[config.mk]
export PLATFORM = ihp-sg13g2
export DESIGN_NAME = soc_ram_arbiter
export DESIGN_NICKNAME = d
export VERILOG_FILES = /design/src/rtl/soc_ram_arbiter.sv
export SDC_FILE = /design/constraint.sdc
export NUM_CORES = 1
export LEC_CHECK = 0
export ABC_CLOCK_PERIOD_IN_PS = 2100
export BUFFER_PORTS_ARGS = -buffer_cell sg13g2_buf_4
export CAP_MARGIN = 5
export CORE_MARGIN = 30
export CORE_UTILIZATION = 45
export DETAILED_ROUTE_END_ITERATION = 10
export GPL_TIMING_DRIVEN = 0
export PLACE_DENSITY = 0.84
export SLEW_MARGIN = 20
export SYNTH_ARGS = -nofsm -noshare
export SYNTH_HDL_FRONTEND = slang
export SYNTH_SLANG_ARGS = --single-unit
[constraint.sdc]
create_clock -name clk -period 2.1 [get_ports clk]
set_input_delay 0 -clock clk [delete_from_list [all_inputs] [get_ports clk]]
set_output_delay 0 -clock clk [all_outputs]
set_load 0.01 [all_outputs]
[src/rtl/soc_ram_arbiter.sv]
// Two-port round-robin arbiter in front of a single-port synchronous RAM.
// Every access runs IDLE -> ACCESS -> RESP, and the granted port gets a one-cycle ack.
module soc_ram_arbiter #(
  parameter int DATA_WIDTH = 8,
  parameter int ADDR_WIDTH = 6
) (
  input  logic                  clk,
  input  logic                  rst,
  input  logic                  a_req,
  input  logic                  a_we,
  input  logic [ADDR_WIDTH-1:0] a_addr,
  input  logic [DATA_WIDTH-1:0] a_wdata,
  output logic                  a_ack,
  output logic [DATA_WIDTH-1:0] a_rdata,
  input  logic                  b_req,
  input  logic                  b_we,
  input  logic [ADDR_WIDTH-1:0] b_addr,
  input  logic [DATA_WIDTH-1:0] b_wdata,
  output logic                  b_ack,
  output logic [DATA_WIDTH-1:0] b_rdata,
  output logic [DATA_WIDTH-1:0] ram_data,
  output logic [ADDR_WIDTH-1:0] ram_addr,
  output logic                  ram_we,
  input  logic [DATA_WIDTH-1:0] ram_q,
  output logic                  busy
);

  localparam logic [1:0] IDLE   = 2'd0;
  localparam logic [1:0] ACCESS = 2'd1;
  localparam logic [1:0] RESP   = 2'd2;

  logic [1:0] state;
  logic       prio_b;   // 1: port B wins a tie
  logic       grant_b;  // port that owns the current access
  logic       pick_b;

  // NOTE: every variable assigned in always_comb gets a value on every path, so no latch is inferred.
  always_comb begin
    pick_b = 1'b0;
    if (b_req && (!a_req || prio_b)) pick_b = 1'b1;
  end

  // NOTE: sequential state uses non-blocking assignments so all registers update from pre-edge values.
  always_ff @(posedge clk) begin
    if (rst) begin
      state    <= IDLE;
      prio_b   <= 1'b0;
      grant_b  <= 1'b0;
      ram_we   <= 1'b0;
      ram_addr <= '0;
      ram_data <= '0;
    end else begin
      case (state)
        IDLE: begin
          if (a_req || b_req) begin
            state    <= ACCESS;
            grant_b  <= pick_b;
            prio_b   <= !pick_b;
            ram_addr <= pick_b ? b_addr  : a_addr;
            ram_data <= pick_b ? b_wdata : a_wdata;
            ram_we   <= pick_b ? b_we    : a_we;
          end else begin
            ram_we <= 1'b0;
          end
        end
        ACCESS: begin
          state  <= RESP;
          ram_we <= 1'b0;
        end
        RESP: state <= IDLE;
        default: begin
          state  <= IDLE;
          ram_we <= 1'b0;
        end
      endcase
    end
  end

  // Reset in RESP suppresses the ack in that same cycle, so the aborted access is never reported.
  assign a_ack   = (state == RESP) && !grant_b && !rst;
  assign b_ack   = (state == RESP) &&  grant_b && !rst;
  assign a_rdata = a_ack ? ram_q : '0;
  assign b_rdata = b_ack ? ram_q : '0;
  assign busy    = (state != IDLE);

endmodule

Word-level counts from Yosys, hierarchy flattened
Cells that the tools add are included.

Add/subtract/negate cells: 0. Equality and inequality tests: 3. Divide/modulo/power cells: 0. Bitwise logic cells: 0. Mux-type cells: 10. Shifts and indexed selects: 0. Magnitude comparators: 0. $mul: 0. Reductions and logical operators: 14.

Operator list (number): $mux W8 (3); $mux W6 (1); $logic_and A1 B1 Y1 (5); $logic_not A1 Y1 (4); $pmux W2 S2 (1); $mux W1 (3); $eq A2 B1 Y1 const B (1); $eq A2 B2 Y1 const B (1); $logic_not A2 Y1 (1); $logic_or A1 B1 Y1 (2); $mux W2 (1); $ne A2 B2 Y1 const B (1); $pmux W1 S2 (1); $reduce_and A2 Y1 (1); $reduce_bool A2 Y1 (1).

Bits in registers: 19. Bits in writable memories: 0. ROM bits: 0. Logic and storage cells: 33. Bits in latches: 0. Output and inout bits: 34. Memories kept: 0.

Logic depth before layout (Yosys ltp)
Gate-level depths: netlist (run 1).

Depth in word-level cells: 7. Gate-level depth with buffers: 6. Mapped depth without buffers: 5.

Least setup slack after synthesis (run 1)
Ideal clock, no wire load.

Path kind: flip-flop to flip-flop. Start point: register state[0]. End point: register ram_data[2]. Cell stages (with the launch flop): 7. Buffers on the path: 1. Required time: 1.974 ns. Library setup time: 0.126 ns. Period minus slack after synthesis: 0.894 ns. Setup slack: 1.206 ns. Data arrival time: 0.767 ns. Path through: dfrbpq_1 -> nor2_2 -> inv_2 -> nor3_2 -> buf_8 -> a22oi_1 -> a21oi_1.

Cells in the longest elaborated chain, start to end: 2.

Ends and longest elaborated chain: from (decl) (line 32) `logic [1:0] state;`; from (signal assigned) (line 46) `state <= IDLE;`; from (signal assigned) (line 56) `state <= ACCESS;`; from (signal assigned) (line 67) `state <= RESP;`; $logic_not A2 Y1 (line 53) `case (state)`; $reduce_and A2 Y1 (no source line); to (signal assigned) (line 60) `ram_data <= pick_b ? b_wdata : a_wdata;`; to (decl) (line 21) `output logic [DATA_WIDTH-1:0] ram_data,`.

No other way between the ends. A chain may end at the register's enable or synchronous reset.

Final worst setup path (run 1)
Start point: register state[0]. End point: register ram_data[1].

Same word-level chain as after synthesis.

==> summary.md, run 1 <==
| Metric | Value |
|---|---|
| Run status | `finished clean` |
| Number of design rule violations left after detail routing | `0` |
| Nets | `273` |
| Metal3 layer usage reported by global route | `0.1107` |
| Final Core Density | `0.8798` |
| Metal2 GRT Util | `0.1411` |
| I/O pins | `76` |
| Number of tap cells inserted | `0` |
| Highest-count cells in the layout ignoring fill and taps | `76 x sg13g2_buf_4, 19 x sg13g2_dfrbpq_1, 19 x sg13g2_tiehi, 16 x sg13g2_and2_1, 16 x sg13g2_a21oi_1` |
| Total Neg Setup Slack | `0 ps` |
| Global-route usage over all layers | `0.06218` |
| Top Usage Layer GRT | `Metal2` |
| Cell-by-cell trace of the critical path | `nor2_2 -> inv_2 -> nor3_2 -> buf_8 -> buf_1 -> nand2_1 -> a21oi_1` |
| Setup repair after global routing missed its margin | `false` |
| Data required, critical path | `2140 ps` |
| Register bit total from synthesis | `19` |
| Placed instance area | `0.003066 mm2` |
| First-pass iteration count of the detailed router | `4` |
| Number of CTS-inserted buffers | `5` |
| Final WL | `6.863 mm` |
| Antenna Diode Count | `0` |
| TritonCTS clock tree | `built` |
| Starting DRC count in detailed routing | `77` |
| Placeable core region | `0.003803 mm2` |
| IO buf count | `75` |
| Highest ir drop seen on vdd | `3.094 mV` |
| Hold path endpoint | `ram_data[6]` |
| Worst Path Max Fanout | `8` |
| Mean routed wirelength per cell | `29.84 um` |
| CP peak stage delay | `230 ps` |
| Synthesized instance count | `110` |
| Number of antenna violations at the first check in global routing | `0` |
| Final hold violations | `0` |
| Number of distinct library cell variants in the gate-level netlist after synthesis | `22` |
| Slew at the pin closest to its max-slew limit | `258.0 ps` |
| Routed via count | `1,208` |
| Total grt overflow | `0` |
| Post-DP HPWL | `5.761 mm` |
| Floorplan die area | `0.01517 mm2` |
| Share of the clock period used by the worst path | `0.6099` |
| Setup repair bufs after CTS | `0` |
| Hold Startpoint | `rst` |
| Via count of the first global-routing pass | `1,266` |
| Capture instance of the worst register-to-register path | `ram_data[1]` |
| Critical-path cell with the highest stage delay | `sg13g2_nor3_2` |
| Cell row count | `16` |
| Antenna viol nets, final | `0` |
| Commonest non-fill, non-tap cell in the layout | `sg13g2_buf_4` |
| Worst slew slack as a fraction of its limit | `0.8971` |
| Global Route Metal4 Usage | `0` |
| Clock-pin slew of the registers on the worst-case setup and hold paths | `60 ps` |
| Critical Path Source Type | `flip-flop` |
| CP Data Arrival Time | `1320 ps` |
| Fin crit period | `1281 ps` |
| Share of cells above drive strength 1 | `0.3913` |
| Fraction of the yosys area taken by sequential cells | `0.5183` |
| Number of warnings reported in the yosys synthesis log | `1` |
| Number of cells on the worst hold path | `3` |
| Worst R2R Path Depth | `7` |
| Chip width | `123.2 um` |
| Average instance area after synthesis | `16.33 um2` |
| Synth Cell Area | `0.001796 mm2` |
| Routability cong. | `0.6254` |
| Vias per std cell | `5.252` |
| Max-capacitance violation count | `0` |
| Max frequency | `0.7807 GHz` |
| Source-to-sink clock delay at the later pin of the worst-skew pair | `190 ps` |
| Max-slew violations | `0` |
| Number of sinks driven by the clock tree | `19` |
| Worst reg-to-reg setup slack | `820 ps` |
| Kind of end point of the critical path | `flip-flop` |
| Main synth FF type | `sg13g2_dfrbpq_1` |
| Static Leak | `70.32 nW` |
| Total power per unit cell area | `254.1 mW/mm2` |
| Number of buffers on the longest clock path | `2` |
| Hold-fix buffer count after cts | `14` |
| Starting density of the core | `0.4723` |
| Maximum number of pins on one net before global-route repair | `9` |
| Cell area after layout | `0.003346 mm2` |
| Final setup violation count | `0` |
| Resize count post-CTS | `0` |
| Pins over their fanout limit | `0` |
| Area growth, synth to finish | `86.26%` |
| Reg2Reg Launch Point | `state[0]` |
| Kind of critical path | `flip-flop to flip-flop` |
| Max H-tree Level | `2` |
| Clock skew after layout | `10.32 ps` |
| Worst Hold Margin | `18.28 ps` |
| Chip height | `123.2 um` |
| Wire length of the first global-routing pass | `10.17 mm` |
| CTS Root Buffer Type | `sg13g2_buf_2` |
| Hold Crit Class | `primary input to flip-flop` |
-- worst max path at each step --
| stage | start | to | slack, ps | cells past startpoint |
|---|---|---|---|---|
| 2_1_floorplan | state[0] | ram_data[2] | 1210 | 6 |
| 3_3_place_gp | state[0] | ram_data[0] | 1090 | 6 |
| 3_5_place_dp | state[0] | ram_data[5] | 850 | 7 |
| 4_1_cts | state[0] | ram_data[5] | 850 | 7 |
| 5_1_grt | state[0] | ram_data[1] | 770 | 7 |
| 6_report | state[0] | ram_data[1] | 820 | 7 |
-- cell type report --
| type | count | area [um2] |
|---|---|---|
| buffer | 8 | 103.4 |
| clock buffer | 5 | 45.36 |
| clock inverter | 1 | 5.443 |
| fill | 108 | 457.2 |
| inverter | 4 | 23.59 |
| multi-input combinational | 78 | 731.2 |
| sequential | 19 | 930.8 |
| tie | 19 | 137.9 |
| timing repair buffer | 96 | 1368 |
-- metrics by stage --
step	total power [mW]	setup WS, ps	std cells
after detailed placement	0.7133	850.2	210
final	0.8503	819.2	230
after CTS	0.8509	846.4	230
after global placement	0.7030	1087	203
after floorplan	0.6091	1206	128
after global routing	0.8817	771.0	230
-- Yosys cell counts (3+ instances only) --
| master | instances | area, um2 |
|---|---|---|
| sg13g2_and2_1 | 16 | 145.2 |
| sg13g2_a21oi_1 | 16 | 145.2 |
| sg13g2_nor2_1 | 4 | 29.03 |
| sg13g2_nand2_1 | 15 | 108.9 |
| sg13g2_buf_2 | 3 | 27.22 |
| sg13g2_dfrbpq_1 | 19 | 930.8 |
| sg13g2_inv_1 | 3 | 16.33 |
| sg13g2_a22oi_1 | 14 | 151.9 |
-- metal layers --
| metal | routed length, um | vias up |
|---|---|---|
| Metal1 | - | 621 |
| Metal5 | 0 | - |
| Metal3 | 3517 | 42 |
| Metal4 | 163 | 0 |
| Metal2 | 3182 | 545 |
-- flip-flops by register name, summed over array words and instances (netlist names) --
register / cells
ram_we: 1
state: 2
grant_b: 1
prio_b: 1
ram_addr: 6
ram_data: 8
-- where the power goes --
group	switching, mW	total (mW)	internal [mW]
Clock	0.0766	0.125	0.0488
Sequential	0.0131	0.537	0.524
Combinational	0.0769	0.187	0.111
Total	0.167	0.850	0.684
-- cell families after synthesis --
| logic type | count (synthesis) | synth area share |
|---|---|---|
| AOI/OAI and AO/OA | 32 | 0.1755 |
| buffers and inverters | 12 | 0.07073 |
| and+or+nand+nor | 46 | 0.2314 |
| other | 1 | 0.004042 |
| DFF | 19 | 0.5183 |
-- worst max-delay path, delay by kind of cell, from the launching register on --
family	cells	cell delay [ps]
AND/OR/NAND/NOR	3	440
flip-flops	1	220
AO/OA/AOI/OAI	1	120
buffers and inverters	3	360
Note: power is estimated with default switching activity, not from simulation.
==> run 2: changes to the inputs <==
--- a/config.mk
+++ b/config.mk
@@ -5,14 +5,15 @@
 export SDC_FILE = /design/constraint.sdc
 export NUM_CORES = 1
 export LEC_CHECK = 0
-export ABC_CLOCK_PERIOD_IN_PS = 2100
+export ABC_CLOCK_PERIOD_IN_PS = 1100
 export BUFFER_PORTS_ARGS = -buffer_cell sg13g2_buf_4
 export CAP_MARGIN = 5
+export CORE_ASPECT_RATIO = 0.9
 export CORE_MARGIN = 30
-export CORE_UTILIZATION = 45
+export CORE_UTILIZATION = 39
 export DETAILED_ROUTE_END_ITERATION = 10
 export GPL_TIMING_DRIVEN = 0
-export PLACE_DENSITY = 0.84
+export PLACE_DENSITY = 0.77
 export SLEW_MARGIN = 20
 export SYNTH_ARGS = -nofsm -noshare
 export SYNTH_HDL_FRONTEND = slang
==> constraint.sdc (replaced) <==
create_clock -name clk -period 1.1 [get_ports clk]
set_input_delay 0 -clock clk [delete_from_list [all_inputs] [get_ports clk]]
set_output_delay 0 -clock clk [all_outputs]
set_load 0.01 [all_outputs]
==> run 2 against run 1 <==
Core utilization is 8.4 points lower; via count down 1.7%; count of clock-buffer cells in the layout is the same; die area increased by 7.8%; maximum frequency up 23%; combinational power is 96% higher; clock power grew to 2.6 times the previous value; flip-flop and latch count unchanged; cell area is 2.2% higher; hold slack improved by 7.9 ps; sequential power grew 92%; critical path type unchanged; setup slack lost 760 ps.
==> summary.md, run 2 (same netlist as run 1, synthesis figures left out) <==
| Metric | Value |
|---|---|
| Run status | `finished clean (unchanged)` |
| Final hold violations | `0 (unchanged)` |
| Max-capacitance violation count | `0 (unchanged)` |
| Routed via count | `1,187 (was 1,208)` |
| Wire length of the first global-routing pass | `10.03 mm (was 10.17 mm)` |
| Source-to-sink clock delay at the later pin of the worst-skew pair | `180 ps (was 190 ps)` |
| Regs by FF count | `ram_data x8, ram_addr x6, state x2 (unchanged)` |
| Cell row count | `16 (unchanged)` |
| Share of cells above drive strength 1 | `0.4224 (was 0.3913)` |
| Slew at the pin closest to its max-slew limit | `180.5 ps (was 258.0 ps)` |
| CP delay by family, top | `buffers and inverters (was simple AND/OR/NAND/NOR gates)` |
| Kind of end point of the critical path | `flip-flop (unchanged)` |
| Number of design rule violations left after detail routing | `0 (unchanged)` |
| Data required, critical path | `1160 ps (was 2140 ps)` |
| Setup repair after global routing missed its margin | `false (unchanged)` |
| CP Data Arrival Time | `1100 ps (was 1320 ps)` |
| Number of tap cells inserted | `0 (unchanged)` |
| Critical-path cell with the highest stage delay | `sg13g2_dfrbpq_2 (was sg13g2_nor3_2)` |
| Total buffers and inverters traversed by the critical path | `3 (unchanged)` |
| Commonest non-fill, non-tap cell in the layout | `sg13g2_buf_4 (unchanged)` |
| Highest-count cells in the layout ignoring fill and taps | `84 x sg13g2_buf_4, 19 x sg13g2_tiehi, 17 x sg13g2_dfrbpq_1, 16 x sg13g2_and2_1, 16 x sg13g2_a21oi_1 (was 76 x sg13g2_buf_4, 19 x sg13g2_dfrbpq_1, 19 x sg13g2_tiehi, 16 x sg13g2_and2_1, 16 x sg13g2_a21oi_1)` |
| Final Core Density | `0.7960 (was 0.8798)` |
| Fin crit period | `1045 ps (was 1281 ps)` |
| Number of buffers on the longest clock path | `2 (unchanged)` |
| Max frequency | `0.9569 GHz (was 0.7807 GHz)` |
| Maximum number of pins on one net before global-route repair | `9 (unchanged)` |
| Largest register FFs | `8 (unchanged)` |
| CP peak stage delay | `210 ps (was 230 ps)` |
| Area growth, synth to finish | `90.40% (was 86.26%)` |
| Share of the clock period used by the worst path | `0.9500 (was 0.6099)` |
| Routed length on Metal4 | `86 um (was 163 um)` |
| Final WL | `6.914 mm (was 6.863 mm)` |
| Clock-pin slew of the registers on the worst-case setup and hold paths | `40 ps (was 60 ps)` |
| Chip width | `131.5 um (was 123.2 um)` |
| Highest ir drop seen on vdd | `5.757 mV (was 3.094 mV)` |
| Total power per unit cell area | `503.3 mW/mm2 (was 254.1 mW/mm2)` |
| Max H-tree Level | `2 (unchanged)` |
| Pins over their fanout limit | `0 (unchanged)` |
| Final setup violation count | `0 (unchanged)` |
| Routability cong. | `0.6295 (was 0.6254)` |
| Total grt overflow | `0 (unchanged)` |
| CTS Root Buffer Type | `sg13g2_buf_4 (was sg13g2_buf_2)` |
| Number of CTS-inserted buffers | `5 (unchanged)` |
| Hold Crit Class | `primary input to flip-flop (unchanged)` |
| I/O pins | `76 (unchanged)` |
| Static Leak | `89.06 nW (was 70.32 nW)` |
| Kind of critical path | `flip-flop to flip-flop (unchanged)` |
| Placeable core region | `0.004297 mm2 (was 0.003803 mm2)` |
| First-pass iteration count of the detailed router | `4 (unchanged)` |
| Worst reg-to-reg setup slack | `50 ps (was 820 ps)` |
| Wire length on Metal2 | `3.334 mm (was 3.182 mm)` |
| Number of antenna violations at the first check in global routing | `0 (unchanged)` |
| IO buf count | `75 (unchanged)` |
| Biggest register | `ram_data (unchanged)` |
| Number of sinks driven by the clock tree | `19 (unchanged)` |
| Cell-by-cell trace of the critical path | `nor2_2 -> inv_2 -> nor3_2 -> buf_8 -> buf_4 -> a22oi_1 -> a21oi_1 (was nor2_2 -> inv_2 -> nor3_2 -> buf_8 -> buf_1 -> nand2_1 -> a21oi_1)` |
| Nets | `275 (was 273)` |
| Worst slew slack as a fraction of its limit | `0.9280 (was 0.8971)` |
| Post-DP HPWL | `5.829 mm (was 5.761 mm)` |
| Highest routing layer actually used | `Metal4 (unchanged)` |
| Worst Path Max Fanout | `8 (unchanged)` |
| # fillers | `179 (was 108)` |
| Mean routed wirelength per cell | `29.80 um (was 29.84 um)` |
| TritonCTS clock tree | `built (unchanged)` |
| Total Neg Setup Slack | `0 ps (unchanged)` |
| Chip height | `124.4 um (was 123.2 um)` |
| Antenna viol nets, final | `0 (unchanged)` |
| Critical Path Source Type | `flip-flop (unchanged)` |
| Metal3 wire length | `3.492 mm (was 3.517 mm)` |
| Starting density of the core | `0.4181 (was 0.4723)` |
| Antenna Diode Count | `0 (unchanged)` |
| Floorplan die area | `0.01636 mm2 (was 0.01517 mm2)` |
| Clock skew after layout | `0.5225 ps (was 10.32 ps)` |
| Global-route usage over all layers | `0.05714 (was 0.06218)` |
| Via count of the first global-routing pass | `1,271 (was 1,266)` |
| Vias per std cell | `5.116 (was 5.252)` |
| Max-slew violations | `0 (unchanged)` |
| Starting DRC count in detailed routing | `66 (was 77)` |
run 2: cell count changes in the layout (fill, tap and decap cells not counted):
cell / previous run / this run
sg13g2_buf_1: 9 / 6
sg13g2_buf_2: 8 / 5
sg13g2_buf_4: 76 / 84
sg13g2_dfrbpq_1: 19 / 17
sg13g2_dfrbpq_2: 0 / 2
sg13g2_nor2_1: 4 / 3
sg13g2_nor2_2: 1 / 2
run 2: through the flow:
step	total power [mW]	setup WS [ps]	instance area, um2	hold WS [ps]	std cells
2_1_floorplan	1.163	206.4	1927	70.71	128
3_3_place_gp	1.343	93.25	3016	170.3	203
3_5_place_dp	1.362	-119.4	3066	174.2	210
4_1_cts	1.717	7.882	3386	16.36	231
5_1_grt	1.777	13.69	3420	26.30	232
6_report	1.721	54.97	3420	26.15	232
run 2: layout make-up:
class,instances,area [um2],area share
tie,19,137.9,0.04032
sequential,19,934.4,0.2732
clock buffer,5,72.58,0.02122
timing repair buffer,98,1403,0.4101
clock inverter,1,5.443,0.001592
multi-input combinational,78,734.8,0.2149
inverter,4,23.59,0.006897
buffer,8,108.9,0.03183
run 2: worst paths after layout:
| path | start | end | cells past startpoint |
|---|---|---|---|
| min reg2reg | state[1] | state[1] | 1 |
| min | rst | ram_data[6] | 3 |
| max | state[0] | ram_data[7] | 7 |
| max reg2reg | state[0] | ram_data[7] | 7 |
run 2: layer usage:
layer,GRT usage,vias up
Metal3,0.1011,12
Metal5,0,-
Metal1,-,620
Metal2,0.1290,555
Metal4,0.001378,0
run 2: timing repair:
action | CTS | global route
setup endpoints to repair | 17 | 27
gates resized for setup | 3 | 8
endpoints found under the hold margin | 14 | 0
setup buffers | 1 | 1
hold buffers | 14 | 0
pin swaps | 1 | 3
run 2: worst reg2reg max path, stage by stage, from the launching register on:
cell and delay [ps]:
sg13g2_dfrbpq_2 210, sg13g2_nor2_2 90, sg13g2_inv_2 50, sg13g2_nor3_2 170, sg13g2_buf_8 120, sg13g2_buf_4 110
sg13g2_a22oi_1 80, sg13g2_a21oi_1 80
run 2: power by group:
| group | internal [mW] | total (mW) | switching [mW] |
|---|---|---|---|
| Sequential | 1.01 | 1.03 | 0.0249 |
| Clock | 0.170 | 0.323 | 0.153 |
| Combinational | 0.220 | 0.367 | 0.147 |
| Total | 1.40 | 1.72 | 0.325 |
==> run 3: changes to the inputs <==
--- a/config.mk
+++ b/config.mk
@@ -10,10 +10,12 @@
 export CAP_MARGIN = 5
 export CORE_ASPECT_RATIO = 0.9
 export CORE_MARGIN = 30
-export CORE_UTILIZATION = 39
+export CORE_UTILIZATION = 40
+export CTS_BUF_LIST = sg13g2_buf_4 sg13g2_buf_8
+export CTS_CLUSTER_SIZE = 4
 export DETAILED_ROUTE_END_ITERATION = 10
 export GPL_TIMING_DRIVEN = 0
-export PLACE_DENSITY = 0.77
+export PLACE_DENSITY = 0.79
 export SLEW_MARGIN = 20
 export SYNTH_ARGS = -nofsm -noshare
 export SYNTH_HDL_FRONTEND = slang
==> run 3 against run 2 <==
Sequential share of layout area is essentially flat; sequential power is essentially flat; critical path type unchanged; final cell count is the same; first-iteration DRC count shrank 3.0%; die area shrank 1.3%; maximum frequency grew 1.7%; clock skew grew 2.5 ps; highest routed layer unchanged; core utilization grew 1.0 points.
==> summary.md, run 3 (same netlist as run 1, synthesis figures left out) <==
| Metric | Value |
|---|---|
| Run status | `finished clean (unchanged)` |
| Capture instance of the worst register-to-register path | `ram_addr[3] (was ram_data[7])` |
| Cell Count Post-Placement | `210 (unchanged)` |
| Placeable core region | `0.004238 mm2 (was 0.004297 mm2)` |
| Number of antenna violations at the first check in global routing | `0 (unchanged)` |
| Critical path depth | `7 (unchanged)` |
| Kind of end point of the critical path | `flip-flop (unchanged)` |
| Wire length of the first global-routing pass | `10.11 mm (was 10.03 mm)` |
| Chip width | `130.6 um (was 131.5 um)` |
| Hold Crit Class | `primary input to flip-flop (unchanged)` |
| Hold path endpoint | `ram_we (was ram_data[6])` |
| Mean routed wirelength per cell | `29.72 um (was 29.80 um)` |
| Routed via count | `1,177 (was 1,187)` |
| Reg2Reg Launch Point | `state[0] (unchanged)` |
| Number of CTS-inserted buffers | `5 (unchanged)` |
| Worst Path Max Fanout | `8 (unchanged)` |
| Slew at the pin closest to its max-slew limit | `186.5 ps (was 180.5 ps)` |
| Number of tap cells inserted | `0 (unchanged)` |
| Cell area after layout | `0.003417 mm2 (was 0.003420 mm2)` |
| Routed length on Metal4 | `69 um (was 86 um)` |
| Biggest register | `ram_data (unchanged)` |
| Total grt overflow | `0 (unchanged)` |
| Cell mode on critical path | `sg13g2_buf_4` |
| Kind of critical path | `flip-flop to flip-flop (unchanged)` |
| Share of the clock period used by the worst path | `0.9342 (was 0.9500)` |
| Via count of the first global-routing pass | `1,277 (was 1,271)` |
| Number of cells on the worst hold path | `4 (was 3)` |
| Worst R2R Path Depth | `7 (unchanged)` |
| Clock skew after layout | `3.024 ps (was 0.5225 ps)` |
| Max-capacitance violation count | `0 (unchanged)` |
| Final standard cell count with taps included and fillers excluded | `232 (unchanged)` |
| Total power per unit cell area | `504.5 mW/mm2 (was 503.3 mW/mm2)` |
| I/O pins | `76 (unchanged)` |
| Fraction of power spent switching nets | `0.1900 (was 0.1887)` |
| Max-slew violations | `0 (unchanged)` |
| Number of design rule violations left after detail routing | `0 (unchanged)` |
| Wire length on Metal2 | `3.320 mm (was 3.334 mm)` |
| CTS Root Buffer Type | `sg13g2_buf_4 (unchanged)` |
| Critical-path cell with the highest stage delay | `sg13g2_dfrbpq_2 (unchanged)` |
| Highest ir drop seen on vdd | `5.730 mV (was 5.757 mV)` |
| Nets | `275 (unchanged)` |
| Combinational power share | `0.212 (was 0.213)` |
| Largest register FFs | `8 (unchanged)` |
| Chip height | `123.6 um (was 124.4 um)` |
| IO buf count | `75 (unchanged)` |
| Global-route usage over all layers | `0.05834 (was 0.05714)` |
| Setup repair after global routing missed its margin | `false (unchanged)` |
| Total Neg Setup Slack | `0 ps (unchanged)` |
| Cell row count | `16 (unchanged)` |
| Final hold violations | `0 (unchanged)` |
| Max frequency | `0.9731 GHz (was 0.9569 GHz)` |
| Routability cong. | `0.6126 (was 0.6295)` |
| Worst reg-to-reg setup slack | `70 ps (was 50 ps)` |
| Cell-by-cell trace of the critical path | `nor2_2 -> and3_1 -> buf_4 -> buf_2 -> buf_4 -> nand2_1 -> a21oi_1 (was nor2_2 -> inv_2 -> nor3_2 -> buf_8 -> buf_4 -> a22oi_1 -> a21oi_1)` |
| Vias per std cell | `5.073 (was 5.116)` |
| Max H-tree Level | `2 (unchanged)` |
| Total Power Consumption | `1.723 mW (was 1.721 mW)` |
| CP Data Arrival Time | `1090 ps (was 1100 ps)` |
| Clock-pin slew of the registers on the worst-case setup and hold paths | `40 ps (about the same)` |
| Highest-count cells in the layout ignoring fill and taps | `83 x sg13g2_buf_4, 19 x sg13g2_tiehi, 17 x sg13g2_dfrbpq_1, 16 x sg13g2_and2_1, 16 x sg13g2_a21oi_1 (was 84 x sg13g2_buf_4, 19 x sg13g2_tiehi, 17 x sg13g2_dfrbpq_1, 16 x sg13g2_and2_1, 16 x sg13g2_a21oi_1)` |
| Total buffers and inverters traversed by the critical path | `3 (unchanged)` |
| Clock network fraction of total power | `0.189 (was 0.188)` |
| Antenna viol nets, final | `0 (unchanged)` |
| Metal3 wire length | `3.506 mm (was 3.492 mm)` |
| Critical Path Source Type | `flip-flop (unchanged)` |
| Regs by FF count | `ram_data x8, ram_addr x6, state x2 (unchanged)` |
| Placed instance area | `0.003066 mm2 (unchanged)` |
| Maximum number of pins on one net before global-route repair | `9 (unchanged)` |
| CP peak stage delay | `210 ps (about the same)` |
| CP delay by family, top | `buffers and inverters (unchanged)` |
| Final Core Density | `0.8061 (was 0.7960)` |
| Antenna Diode Count | `0 (unchanged)` |
| Fin crit period | `1028 ps (was 1045 ps)` |
| Cell internal pwr | `1.396 mW (was 1.397 mW)` |
| Worst slew slack as a fraction of its limit | `0.9256 (was 0.9280)` |
| Floorplan die area | `0.01614 mm2 (was 0.01636 mm2)` |
| Area growth, synth to finish | `90.20% (was 90.40%)` |
| Final WL | `6.896 mm (was 6.914 mm)` |
| Number of sinks driven by the clock tree | `19 (unchanged)` |
| Post-DP HPWL | `5.655 mm (was 5.829 mm)` |
| Final setup violation count | `0 (unchanged)` |
| Static Leak | `86.58 nW (was 89.06 nW)` |
| Share of cells above drive strength 1 | `0.4267 (was 0.4224)` |
| Starting DRC count in detailed routing | `64 (was 66)` |
| Reg power frac | `0.599 (was 0.600)` |
| Source-to-sink clock delay at the later pin of the worst-skew pair | `190 ps (was 180 ps)` |
| TritonCTS clock tree | `built (unchanged)` |
| First-pass iteration count of the detailed router | `4 (unchanged)` |
| Hold Startpoint | `rst (unchanged)` |
| Starting density of the core | `0.4238 (was 0.4181)` |
| Commonest non-fill, non-tap cell in the layout | `sg13g2_buf_4 (unchanged)` |
| Data required, critical path | `1160 ps (about the same)` |
| Pins over their fanout limit | `0 (unchanged)` |
| Number of buffers on the longest clock path | `2 (unchanged)` |
| Net switching power figure | `0.3274 mW (was 0.3248 mW)` |
## run 3: cell types whose count changed in the layout (fill, tap and decap cells not counted)
cell / before / now
sg13g2_buf_1: 6 / 5
sg13g2_buf_4: 84 / 83
sg13g2_buf_2: 5 / 7
## run 3: area by class of cell
cell class | count | area [um2]
clock inverter | 1 | 5.443
sequential | 19 | 934.4
clock buffer | 5 | 72.58
inverter | 4 | 23.59
tie | 19 | 137.9
multi-input combinational | 78 | 734.8
timing repair buffer | 98 | 1399
buffer | 8 | 108.9
fill | 173 | 821.9
## run 3: power by group through the flow
stage | clock [mW] | sequential, mW | combinational [mW]
floorplan | 0 | 1.04 | 0.120
global placement | 0 | 1.04 | 0.306
detailed placement | 0 | 1.04 | 0.321
CTS | 0.329 | 1.03 | 0.357
global route | 0.357 | 1.04 | 0.394
finish | 0.325 | 1.03 | 0.366
## run 3: worst min-delay path: cells and delay by family
kind	cells	cell delay, ps
buffers and inverters	1	70
AO/OA/AOI/OAI	1	50
AND/OR/NAND/NOR	2	60
## run 3: how the worst max path moves through the flow
stage | to | startpoint | slack, ps
2_1_floorplan | ram_data[2] | state[0] | 210
3_3_place_gp | ram_data[0] | state[0] | 100
3_5_place_dp | ram_data[5] | state[0] | -100
4_1_cts | ram_data[5] | state[0] | 10
5_1_grt | a_rdata[3] | state[1] | 6
6_report | ram_addr[3] | state[0] | 70
## run 3: timing repair
action / CTS / global route
pin swaps: 1 / 3
hold endpoints to repair: 14 / 0
setup buffers: 1 / 1
hold buffers: 14 / 0
cloned: 0 / 0
endpoints found under the setup margin: 21 / 30
gates resized for setup: 3 / 8
## run 3: layer usage
layer   up-vias  global-route usage  part of all wire
Metal5        -                   0                 0
Metal3       10              0.1051              0.51
Metal4        0                   0             0.010
Metal1      618                   -                 -
Metal2      549              0.1307              0.48
## run 3: per-stage QoR
stage / setup slack [ps] / hold WS [ps]
after floorplan: 206.4 / 70.71
after global placement: 95.19 / 170.7
after detailed placement: -104.0 / 173.6
after CTS: 13.01 / 25.45
after global routing: 6.279 / 25.92
final: 72.34 / 25.41
